$ cat src/rtl/uart_pkg.sv
// uart_pkg: shared UART address map, receive FSM states and status bit positions
package uart_pkg;
    localparam logic [31:0] UART_TX_DATA = 32'h0000_1600;
    localparam logic [31:0] UART_TX_STAT = 32'h0000_1604;
    localparam logic [31:0] UART_RX_DATA = 32'h0000_1608;
    localparam logic [31:0] UART_RX_STAT = 32'h0000_160C;

    typedef enum logic [1:0] {IDLE, START, DATA, STOP} rx_state_t;

    localparam int ST_NOT_EMPTY = 0;
    localparam int ST_FULL      = 1;
    localparam int ST_OVERRUN   = 2;
    localparam int ST_FRAME_ERR = 3;
endpackage

$ cat src/rtl/sync_fifo.sv
// sync_fifo: single-clock FIFO with combinational head, extra-MSB pointers
//   clk, rst_n   : clock, async active-low reset
//   push, wdata  : write strobe and data; accepted when not full or popping
//   pop          : read strobe; ignored when empty
//   head         : oldest entry (undefined when empty)
//   full, empty  : occupancy flags
module sync_fifo #(
    parameter int WIDTH = 8,
    parameter int DEPTH = 8
) (
    input  logic             clk,
    input  logic             rst_n,
    input  logic             push,
    input  logic             pop,
    input  logic [WIDTH-1:0] wdata,
    output logic [WIDTH-1:0] head,
    output logic             full,
    output logic             empty
);
    localparam int AW = $clog2(DEPTH);

    logic [WIDTH-1:0] mem [DEPTH];
    logic [AW:0]      wp, rp;
    logic             do_push, do_pop;

    assign empty   = wp == rp;
    assign full    = (wp[AW] != rp[AW]) && (wp[AW-1:0] == rp[AW-1:0]);
    assign do_pop  = pop && !empty;
    // a pop frees the slot this same edge, so a full FIFO can still take a push
    assign do_push = push && (!full || do_pop);
    assign head    = mem[rp[AW-1:0]];

    always_ff @(posedge clk or negedge rst_n)
        if (!rst_n) begin
            wp <= '0;
            rp <= '0;
        end else begin
            if (do_push) wp <= wp + 1'b1;
            if (do_pop)  rp <= rp + 1'b1;
        end

    always_ff @(posedge clk)
        if (do_push) mem[wp[AW-1:0]] <= wdata;
endmodule

$ cat src/rtl/uart_rx_mmio.sv
// uart_rx_mmio: 8N1 UART receiver with FIFO, exposed as two load-only registers
//   clk, rst_n  : clock, async active-low reset
//   rx_serial   : asynchronous serial line, idles high
//   addr, mem_rd: core load address and load strobe
//   rd_data     : combinational read data for addr (DATA / STATUS / 0)
//   rd_hit      : addr is one of the receiver registers
//   rx_irq      : registered FIFO non-empty
module uart_rx_mmio
    import uart_pkg::*;
#(
    parameter int CLKS_PER_BIT = 868,
    parameter int FIFO_DEPTH   = 8
) (
    input  logic        clk,
    input  logic        rst_n,
    input  logic        rx_serial,
    input  logic [31:0] addr,
    input  logic        mem_rd,
    output logic [31:0] rd_data,
    output logic        rd_hit,
    output logic        rx_irq
);
    localparam int CW = $clog2(CLKS_PER_BIT);
    localparam logic [CW-1:0] BIT_LAST  = CW'(CLKS_PER_BIT - 1);
    localparam logic [CW-1:0] HALF_LAST = CW'(CLKS_PER_BIT / 2 - 1);

    rx_state_t     state, state_n;
    logic [CW-1:0] cnt, cnt_n;
    logic [2:0]    idx, idx_n;
    logic [7:0]    shift, shift_n, head;
    logic          rx_s1, rx_s2, rx_prev;
    logic          push, ferr_set, overrun, frame_err, full, empty;
    logic          data_sel, stat_sel, pop, stat_rd;
    logic [3:0]    status;

    assign data_sel = addr == UART_RX_DATA;
    assign stat_sel = addr == UART_RX_STAT;
    assign rd_hit   = data_sel || stat_sel;
    assign pop      = mem_rd && data_sel;
    assign stat_rd  = mem_rd && stat_sel;

    always_ff @(posedge clk or negedge rst_n)
        if (!rst_n) begin
            rx_s1   <= 1'b1;
            rx_s2   <= 1'b1;
            rx_prev <= 1'b1;
        end else begin
            rx_s1   <= rx_serial;
            rx_s2   <= rx_s1;
            rx_prev <= rx_s2;
        end

    always_ff @(posedge clk or negedge rst_n)
        if (!rst_n) begin
            state <= IDLE;
            cnt   <= '0;
            idx   <= '0;
            shift <= '0;
        end else begin
            state <= state_n;
            cnt   <= cnt_n;
            idx   <= idx_n;
            shift <= shift_n;
        end

    always_comb begin
        state_n  = state;
        cnt_n    = cnt + 1'b1;
        idx_n    = idx;
        shift_n  = shift;
        push     = 1'b0;
        ferr_set = 1'b0;
        case (state)
            IDLE: begin
                cnt_n = '0;
                if (rx_prev && !rx_s2) state_n = START;
            end
            START: if (cnt == HALF_LAST) begin
                cnt_n   = '0;
                state_n = rx_s2 ? IDLE : DATA;
            end
            DATA: if (cnt == BIT_LAST) begin
                cnt_n        = '0;
                shift_n[idx] = rx_s2;
                idx_n        = idx + 1'b1;
                if (idx == 3'd7) state_n = STOP;
            end
            STOP: if (cnt == BIT_LAST) begin
                cnt_n    = '0;
                push     = rx_s2;
                ferr_set = !rx_s2;
                state_n  = IDLE;
            end
            default: state_n = IDLE;
        endcase
    end

    sync_fifo #(.WIDTH(8), .DEPTH(FIFO_DEPTH)) u_fifo (
        .clk   (clk),
        .rst_n (rst_n),
        .push  (push),
        .pop   (pop),
        .wdata (shift),
        .head  (head),
        .full  (full),
        .empty (empty)
    );

    // set terms come first so a new error survives a same-cycle status read
    always_ff @(posedge clk or negedge rst_n)
        if (!rst_n) begin
            overrun   <= 1'b0;
            frame_err <= 1'b0;
            rx_irq    <= 1'b0;
        end else begin
            overrun   <= (push && full && !pop) || (overrun && !stat_rd);
            frame_err <= ferr_set || (frame_err && !stat_rd);
            rx_irq    <= !empty;
        end

    always_comb begin
        status               = '0;
        status[ST_NOT_EMPTY] = !empty;
        status[ST_FULL]      = full;
        status[ST_OVERRUN]   = overrun;
        status[ST_FRAME_ERR] = frame_err;
    end

    assign rd_data = data_sel ? {24'b0, empty ? 8'h00 : head} :
                     stat_sel ? {28'b0, status} : 32'b0;
endmodule

$ cat config.mk
export PLATFORM = asap7
export DESIGN_NAME = uart_rx_mmio
export DESIGN_NICKNAME = d
export VERILOG_FILES = /design/src/rtl/uart_pkg.sv /design/src/rtl/sync_fifo.sv /design/src/rtl/uart_rx_mmio.sv
export SDC_FILE = /design/constraint.sdc
export NUM_CORES = 1
export LEC_CHECK = 0
export BUFFER_PORTS_ARGS = -buffer_cell BUFx4_ASAP7_75t_R
export CAP_MARGIN = 20
export CORE_ASPECT_RATIO = 1.4
export CORE_MARGIN = 1
export CORE_UTILIZATION = 59
export CORNER = TC
export DETAILED_ROUTE_END_ITERATION = 8
export PLACE_DENSITY = 0.82
export SLEW_MARGIN = 20
export SYNTH_ARGS = -nofsm -noshare
export SYNTH_HDL_FRONTEND = slang
export SYNTH_HIERARCHICAL = 1
export SYNTH_MINIMUM_KEEP_SIZE = 0
export SYNTH_SLANG_ARGS = --single-unit
$ cat constraint.sdc
# times in ps, capacitances in fF
create_clock -name clk -period 600 [get_ports clk]
set_input_delay 150 -clock clk [delete_from_list [all_inputs] [get_ports clk]]
set_output_delay 150 -clock clk [all_outputs]
set_load 1 [all_outputs]
==> impl_metrics.toml, run 1 <==
[outcome]
outcome = "completed"

[drt]
m4_length_um = 119
dr_wl_m3_um = 827
via_per_inst = 6.73
routed_wl_mm = 1.49
drt_pass1_iterations = 4
drc = 0
drt-m2-wl_um = 486
num_vias = 5454
final_antenna_net_count = 0
highest_layer = "M5"
wl_per_cell_um = 1.84
drt-initial-drc-count = 155

[power]
cellLeakagePower_uw = 0.0833
p_sw_uw = 92.9
intPower_uw = 231
clkPwrFrac_pct = 32.2
peakVddDrop_mv = 1.17
seqPwrFrac_pct = 57.7
power_frac_comb_pct = 10.1
p_per_area_mw_per_mm2 = 3710
swShare_pct = 28.6

[clock_network]
clock-root-buffer = "BUFx4"
htreeDepth = 3
insertion_delay_ps = 67
cts_tree = "done"
ctsResizeCount = 0
cts.path.max_buffers = 2
clk_pin_slew_worst_paths_ps = 31
postCtsSetupBuffers = 0
clock_sinks = 101
cts_inserted_buffers = 9
holdBufCountCts = 0

[final_layout]
n_antenna_cell = 0
design_area_um2 = 87.4
drive_above_1_share_pct = 28.8
multi_input_area_um2 = 37.7
seq_area_um2 = 32.7
syn_to_final_growth_pct = 7.67
fin_nets = 739
fillerInstances = 724

[floorplanning]
die_area_um2 = 189
std_cell_rows = 51
start_util_pct = 59.7
ios = 70
die_y_um = 15.9
core_area_um2 = 136
die-width_um = 11.9

[timing]
finalCritPeriodShare_pct = 93.0
grt_setup_unrepaired = "no"
finClkSkew_ps = 5.02
finalSetupTns_ps = 0
slew_viol_final = 0
setup_viol_count_final = 0
worstMarginPinSlew_ps = 129
timing.final.crit_period_ps = 558
slew_headroom_pct = 59.7
hold_violations = 0
max_freq_mhz = 1790

[global_routing]
first_global_vias = 5391
grt_overflow = 0
grt_max_degree = 42
track_usage_pct = 9.92
grt_pass1_wl_mm = 2.43

[synth]
netlist.area_leader.share_pct = 23.0
yosysSeqAreaShare_pct = 40.3
syn_area_um2 = 81.2
yosysWarnings = 33
ys_ff_latch = 101
yosysTopAreaCell = "DFFHQNx1"
yosys-top-cells-area = "DFFHQNx1 (23%), DFFASRHQNx1 (17%), OA21x2 (8.9%)"
synthCells = 643
ys_types = 40
avgSynthCellArea_um2 = 0.126

[worst_setup_path]
endpoint_kind = "primary output"
arrival_ps = 408
cpLargestDelayFamily = "flip-flops"
critPathMaxStageDelay_ps = 114
path_class = "reg -> out"
crit_top_cell = "INVx1"
required_ps = 450
cp_cell_sequence = "XOR2x2 -> OR4x1 -> INVx1 -> INVx1 -> AND4x1 -> AO32x1 -> BUFx4"
cp_max_fo = 14
critPathLaunchType = "register"
slowest_stage = "DFFASRHQNx1"
critPathBufInv = 3

[worst_hold_path]
min_path_type = "reg -> reg"

[job]
cap_viol_max_count = 0

[placement]
post-dp-hpwl_mm = 1.13
io_buffer_count = 45
routabilityCongestion = 0.567
place_area_um2 = 85.9
## cells in the mapped netlist (all sizes together)
master and number:
INV 109, OR3 81, OA21 71, DFFHQN 64, BUF 58, NAND2 38
DFFASRHQN 37, AO21 29, OA211 26, AND3 22, NOR2 22, OR4 14
XNOR2 13, AND2 11, AND4 10, OR5 8, XOR2 7, AND5 5
OR2 4, AO32 3, OAI21 3, AOI21 2, TIEHI 2, AO22 1
NAND3 1, NOR3 1, TIELO 1
## layout make-up
cell class	count	area share (%)
multi-input cells	372	43.1
flip-flops and latches	101	37.4
repair buffers	49	5.79
inverters	109	5.47
well taps	102	3.40
tie cells	61	3.05
clock buffers	11	1.27
clock inverters	5	0.500
## worst register-to-register path: stages (launching register included)
cell         delay, ps
DFFASRHQNx1         87
NOR2x1              22
AND3x1              26
AND4x1              38
AND2x2              31
INVx1               19
OR4x1               68
NOR2x2              39
XNOR2x1             29
## cells in the final DEF (no fill, tap or decap), types with 3 or more instances in the layout
| cell | instances |
|---|---|
| AND2x2 | 11 |
| AND3x1 | 22 |
| AND4x1 | 10 |
| AND5x1 | 4 |
| AO21x1 | 29 |
| AO32x1 | 3 |
| BUFx4 | 54 |
| DFFASRHQNx1 | 37 |
| DFFHQNx1 | 64 |
| INVx1 | 108 |
| INVx3 | 3 |
| NAND2x1 | 37 |
| NOR2x1 | 15 |
| NOR2x2 | 7 |
| OA211x2 | 26 |
| OA21x2 | 71 |
| OAI21x1 | 3 |
| OR2x2 | 4 |
| OR3x1 | 80 |
| OR4x1 | 14 |
| OR5x1 | 6 |
| TIEHIx1 | 37 |
| TIELOx1 | 24 |
| XNOR2x1 | 5 |
| XNOR2x2 | 8 |
| XOR2x2 | 6 |
## routing by layer
layer / vias to the layer above / track usage, %
M1: 2171 / -
M2: 2925 / 19.7
M3: 309 / 22.8
M4: 49 / 2.51
M5: 0 / 2.74
M6: 0 / 0
M7: - / 0
## power groups by stage
stage	clock network (µW)	logic (µW)	registers, µW
after floorplan	0	29.5	191
after global placement	0	31.9	194
after detailed placement	0	32.5	194
after CTS	104	32.6	187
after global routing	110	34.7	188
final	104	32.8	187
## through the flow
stage	std cells	utilization [%]	setup WS (ps)	hold WS, ps	total power (µW)
floorplan	701	-	117	46.6	221
global placement	794	63.1	56.6	46.8	226
detailed placement	794	63.1	53.3	47.8	227
CTS	810	64.3	45.4	46.3	324
global route	810	64.3	26.6	47.1	332
finish	810	64.3	42.2	46.0	324
## state kept, by name, summed over array words and instances (netlist names)
register    flops
rx_irq          1
frame_err       1
shift           8
idx             3
overrun         1
rx_s1           1
cnt            10
state           2
u_fifo/rp       4
u_fifo/wp       4
rx_prev         1
u_fifo/mem     64
rx_s2           1
## worst paths after layout
path | slack, ps | from | cells after the start | to
setup / recovery | 42 | u_fifo/rp[1] | 7 | rd_data[1]
max in group asynchronous | 452 | rst_n | 1 | rx_s2
hold reg to reg | 46 | rx_s1 | 1 | rx_s2
setup reg to reg | 221 | cnt[0] | 8 | u_fifo/wp[3]
min in group asynchronous | 93 | rst_n | 1 | u_fifo/rp[3]
hold / removal | 46 | rx_s1 | 1 | rx_s2
## logic make-up after synthesis
group	Yosys count	share of synthesized area [%]
buf+inv	167	13.1
compound gates	135	17.1
other cells	3	0.162
flops	101	40.3
xor+xnor	20	4.06
simple gates	217	25.3
Note: power is estimated with default switching activity, not from simulation.
==> inputs of run 2 (changes only) <==
--- a/config.mk
+++ b/config.mk
@@ -5,12 +5,14 @@
 export SDC_FILE = /design/constraint.sdc
 export NUM_CORES = 1
 export LEC_CHECK = 0
+export ABC_CLOCK_PERIOD_IN_PS = 640
 export BUFFER_PORTS_ARGS = -buffer_cell BUFx4_ASAP7_75t_R
 export CAP_MARGIN = 20
 export CORE_ASPECT_RATIO = 1.4
 export CORE_MARGIN = 1
 export CORE_UTILIZATION = 59
 export CORNER = TC
+export CTS_CLUSTER_SIZE = 40
 export DETAILED_ROUTE_END_ITERATION = 8
 export PLACE_DENSITY = 0.82
 export SLEW_MARGIN = 20
==> constraint.sdc (replaced) <==
# times in ps, capacitances in fF
create_clock -name clk -period 640 [get_ports clk]
set_input_delay 160 -clock clk [delete_from_list [all_inputs] [get_ports clk]]
set_output_delay 160 -clock clk [all_outputs]
set_load 1 [all_outputs]
==> impl_metrics.toml, run 2 (synthesis results as in run 1) <==
[outcome]
outcome = "completed"

[placement]
routabilityCongestion = 0.590
place_ws_ps = 64.9
post-dp-hpwl_mm = 1.15
io_buffer_count = 45
place_area_um2 = 85.8

[power]
seqPwrFrac_pct = 52.6
p_per_area_mw_per_mm2 = 3790
peakVddDrop_mv = 1.67
power_frac_comb_pct = 9.2
p_sw_uw = 87.2
swShare_pct = 26.2
clkPwrFrac_pct = 38.2
power_uw = 333
intPower_uw = 246
cellLeakagePower_uw = 0.0841

[final_layout]
syn_to_final_growth_pct = 8.40
n_antenna_cell = 0
largest_register_ffs = 64
design_area_um2 = 88.0
fin_nets = 739
mostFrequentLayoutCell = "INVx1"
postLayoutCoreUtil_pct = 64.7
layout.cells.most_common_list = "INVx1 (108), OR3x1 (80), OA21x2 (71)"
drive_above_1_share_pct = 28.8

[drt]
num_vias = 5518
via_per_inst = 6.81
routed_wl_mm = 1.50
drc = 0
drt-m2-wl_um = 502
m4_length_um = 117
drt-initial-drc-count = 126
final_antenna_net_count = 0
highest_layer = "M5"
dr_wl_m3_um = 805
wl_per_cell_um = 1.85
drt_pass1_iterations = 4

[timing]
timing.final.crit_period_ps = 582
fin_ws_ps = 58.2
hold_violations = 0
finClkSkew_ps = 5.83
grt_setup_unrepaired = "no"
finalSetupTns_ps = 0
finalCritPeriodShare_pct = 90.9
worstMarginPinSlew_ps = 117
slew_viol_final = 0
setup_viol_count_final = 0
slew_headroom_pct = 63.4
max_freq_mhz = 1720

[worst_setup_path]
r2r_start = "cnt[0]"
critPathLaunchType = "register"
ff2ff_setup_slack_ps = 255
critPathMaxStageDelay_ps = 106
path_class = "reg -> out"
cp_cell_sequence = "BUFx3 -> NOR2x1 -> AO21x1 -> AO21x1 -> OA21x2 -> OA211x2 -> BUFx4"
required_ps = 480
r2r-end = "u_fifo/wp[3]"
cp_max_fo = 35
slowest_stage = "DFFASRHQNx1"
crit_top_cell = "AO21x1"
arrival_ps = 422
reg2reg_depth = 8
endpoint_kind = "primary output"

[clock_network]
ctsResizeCount = 0
htreeDepth = 3
holdBufCountCts = 0
insertion_delay_ps = 67
cts_tree = "done"
clk_pin_slew_worst_paths_ps = 29
clock-root-buffer = "BUFx4"
cts_inserted_buffers = 9
clock_sinks = 101
postCtsSetupBuffers = 0
cts.path.max_buffers = 2

[worst_hold_path]
hold-path-endpoint = "rx_s2"
whs_path_depth = 1
hp-start = "rx_s1"
min_path_type = "reg -> reg"

[job]
cap_viol_max_count = 0

[floorplanning]
ios = 70
die_y_um = 15.9
die-width_um = 11.9
std_cell_rows = 51
start_util_pct = 59.7
core_area_um2 = 136
die_area_um2 = 189

[global_routing]
grt_max_degree = 42
grt_overflow = 0
first_global_vias = 5184
track_usage_pct = 9.80
grt_pass1_wl_mm = 2.38
-- run 2: cell count changes in the layout (fill, tap and decap cells not counted) --
cell	previous run	this run
BUFx5	1	0
INVx5	1	0
INVx3	3	2
BUFx3	2	5
BUFx6f	2	0
BUFx24	0	2
BUFx4f	0	1
BUFx2	1	0
-- run 2: area by class of cell --
| cell class | instances | area [µm²] |
|---|---|---|
| flip-flops and latches | 101 | 32.7 |
| clock buffers | 13 | 2.00 |
| inverters | 109 | 4.78 |
| tie cells | 61 | 2.67 |
| fillers | 721 | 48.0 |
| multi-input cells | 372 | 37.7 |
| repair buffers | 49 | 4.94 |
| well taps | 102 | 2.97 |
| clock inverters | 3 | 0.262 |
-- run 2: worst max-delay path by stage --
stage | start | end | slack (ps)
floorplan | addr[21] | rd_data[1] | 137
global placement | addr[21] | u_fifo/mem[1][7] | 73
detailed placement | addr[21] | u_fifo/mem[3][6] | 65
CTS | u_fifo/rp[1] | rd_data[0] | 62
global route | u_fifo/rp[1] | rd_data[0] | 45
finish | u_fifo/rp[1] | rd_data[0] | 58
-- run 2: critical path, delay by kind of cell (launching register included) --
kind | cells | cell delay, ps
simple gates | 1 | 28
flops | 1 | 106
buf+inv | 2 | 99
compound gates | 4 | 112
-- run 2: layer usage --
layer	GRT usage (%)	vias to the layer above
M1	-	2169
M2	20.0	2974
M3	21.7	313
M4	2.38	62
M5	3.29	0
M6	0	0
M7	0	-
-- run 2: power by group through the flow --
stage	clock (µW)	sequential, µW	combinational, µW
6_report	127	176	30.7
5_1_grt	132	176	32.2
4_1_cts	127	175	30.4
3_5_place_dp	0	182	30.3
3_3_place_gp	0	182	30.0
2_1_floorplan	0	179	27.6
-- run 2: through the flow --
step | hold WS [ps] | cells
3_3_place_gp | 47.2 | 794
3_5_place_dp | 49.1 | 794
4_1_cts | 47.8 | 810
6_report | 47.2 | 810
5_1_grt | 49.1 | 810
2_1_floorplan | 46.6 | 701
==> inputs of run 3 (changes only) <==
--- a/config.mk
+++ b/config.mk
@@ -5,12 +5,13 @@
 export SDC_FILE = /design/constraint.sdc
 export NUM_CORES = 1
 export LEC_CHECK = 0
+export ABC_AREA = 1
 export ABC_CLOCK_PERIOD_IN_PS = 640
 export BUFFER_PORTS_ARGS = -buffer_cell BUFx4_ASAP7_75t_R
 export CAP_MARGIN = 20
 export CORE_ASPECT_RATIO = 1.4
 export CORE_MARGIN = 1
-export CORE_UTILIZATION = 59
+export CORE_UTILIZATION = 60
 export CORNER = TC
 export CTS_CLUSTER_SIZE = 40
 export DETAILED_ROUTE_END_ITERATION = 8
@@ -18,6 +19,4 @@
 export SLEW_MARGIN = 20
 export SYNTH_ARGS = -nofsm -noshare
 export SYNTH_HDL_FRONTEND = slang
-export SYNTH_HIERARCHICAL = 1
-export SYNTH_MINIMUM_KEEP_SIZE = 0
 export SYNTH_SLANG_ARGS = --single-unit
==> impl_metrics.toml, run 3 <==
[clock_network]
cts_inserted_buffers = 9
cts_tree = "done"
htreeDepth = 3
clock_sinks = 101
clk_pin_slew_worst_paths_ps = 30
clock-root-buffer = "BUFx4"
insertion_delay_ps = 67
postCtsSetupBuffers = 0
holdBufCountCts = 0
ctsResizeCount = 0
cts.path.max_buffers = 2

[drt]
wl_per_cell_um = 1.80
drt-initial-drc-count = 72
drt_pass1_iterations = 4
routed_wl_mm = 1.57
via_per_inst = 6.56
num_vias = 5712
final_antenna_net_count = 0
drc = 0

[placement]
io_buffer_count = 45
post-dp-hpwl_mm = 1.18
dp_cells = 855
place_area_um2 = 98.1
routabilityCongestion = 0.558

[final_layout]
drive_above_1_share_pct = 18.7
largest_register_ffs = 64
syn_to_final_growth_pct = 6.43
design_area_um2 = 99.7
fin_nets = 794
mostFrequentLayoutCell = "INVx1"
n_antenna_cell = 0
layout.cells.most_common_list = "INVx1 (109), OAI21x1 (84), NAND2x1 (70)"
layout.cells.non_filler = 871

[global_routing]
grt_pass1_wl_mm = 2.58
first_global_vias = 5674
grt_max_degree = 38
track_usage_pct = 9.25
grt_overflow = 0

[power]
peakVddDrop_mv = 1.55
p_per_area_mw_per_mm2 = 3310
power_uw = 330
cellLeakagePower_uw = 0.0794

[synth]
yosysSeqAreaShare_pct = 34.9
syn_area_um2 = 93.7
netlist.area_leader.share_pct = 19.9
async_reset_ff_share_pct = 36.6
synth_common_cells = "INVx1 (109), OAI21x1 (84), NAND2x1 (70), DFFHQNx1 (64), NAND3x1 (49)"
yosysTopAreaCell = "DFFHQNx1"
ys_types = 37
synthFlopType = "DFFHQNx1"
yosysWarnings = 1
synth.most_common_cell = "INVx1"
synthCells = 699
ys_ff_latch = 101
yosys-top-cells-area = "DFFHQNx1 (20%), DFFASRHQNx1 (15%), OAI21x1 (10%)"
avgSynthCellArea_um2 = 0.134

[worst_setup_path]
endpoint_kind = "primary output"
required_ps = 480
cp_max_fo = 14
critPathLaunchType = "register"
path_class = "reg -> out"
arrival_ps = 395

[timing]
slew_viol_final = 0
finClkSkew_ps = 5.78
finalCritPeriodShare_pct = 86.8
setup_viol_count_final = 0
timing.final.crit_period_ps = 555
grt_setup_unrepaired = "no"
worstMarginPinSlew_ps = 196
slew_headroom_pct = 38.9
max_freq_mhz = 1800
hold_violations = 0
finalSetupTns_ps = 0

[floorplanning]
start_util_pct = 61.0
die_y_um = 16.8
die_area_um2 = 211
die-width_um = 12.6
std_cell_rows = 54
ios = 70
core_area_um2 = 154

[worst_hold_path]
min_path_type = "reg -> reg"

[job]
cap_viol_max_count = 0

[outcome]
outcome = "completed"
[run 3: worst paths after layout]
path                            cells past startpoint               end         start  slack [ps]
worst max-delay path                                8        rd_data[0]  u_fifo.rp[0]          85
worst min-delay path                                1             rx_s2         rx_s1          47
worst max register to register                      8  u_fifo.mem[3][4]  u_fifo.wp[0]         241
worst min register to register                      1             rx_s2         rx_s1          47
max in group asynchronous                           1             rx_s2         rst_n         483
min in group asynchronous                           1            cnt[3]         rst_n         104
[run 3: layer usage]
layer  vias up  routed length (µm)  part of all wire (%)  global-route usage, %
M2        3124                 532                    34                   18.4
M1        2265                   -                     -                      -
M6           0                   0                     0                      0
M4          82                  83                   5.3                   1.56
M5           0                  68                   4.3                   2.99
M7           -                   0                     0                      0
M3         241                 883                    56                   21.5
[run 3: power by group]
group,switching (µW),internal [µW]
clock,65.0,39.4
sequential,7.55,171
combinational,27.2,19.8
[run 3: through the flow]
stage / setup WS (ps) / util, % / hold WS [ps]
detailed placement: 104 / 63.9 / 48.8
global route: 66.0 / 65.0 / 50.0
CTS: 85.2 / 65.0 / 47.5
global placement: 107 / 63.9 / 47.3
floorplan: 179 / - / 46.6
finish: 84.7 / 65.0 / 47.0
[run 3: cell type report]
class	instances	area [µm²]
fill	811	53.8
multi-input combinational	419	49.4
sequential	101	32.7
inverter	118	5.29
timing repair buffer	48	4.86
tap	108	3.15
tie	61	2.67
clock buffer	11	1.24
clock inverter	5	0.423
[run 3: cells by family (layout without fill, tap and decap cells)]
| kind of cell | after synthesis | in the layout | synth area share (%) |
|---|---|---|---|
| simple gates | 237 | 237 | 29.1 |
| buf+inv | 177 | 182 | 12.3 |
| compound gates | 167 | 167 | 21.1 |
| flops | 101 | 101 | 34.9 |
| xor+xnor | 15 | 15 | 2.61 |
| other cells | 2 | 61 | 0.0933 |
[run 3: critical path, stage by stage, from the launching register on]
cell         delay, ps
DFFASRHQNx1         85
INVx1               25
NOR2x1              59
INVx1               37
OA21x2              33
AOI22x1             14
OR3x1               30
AND3x1              16
BUFx4               26
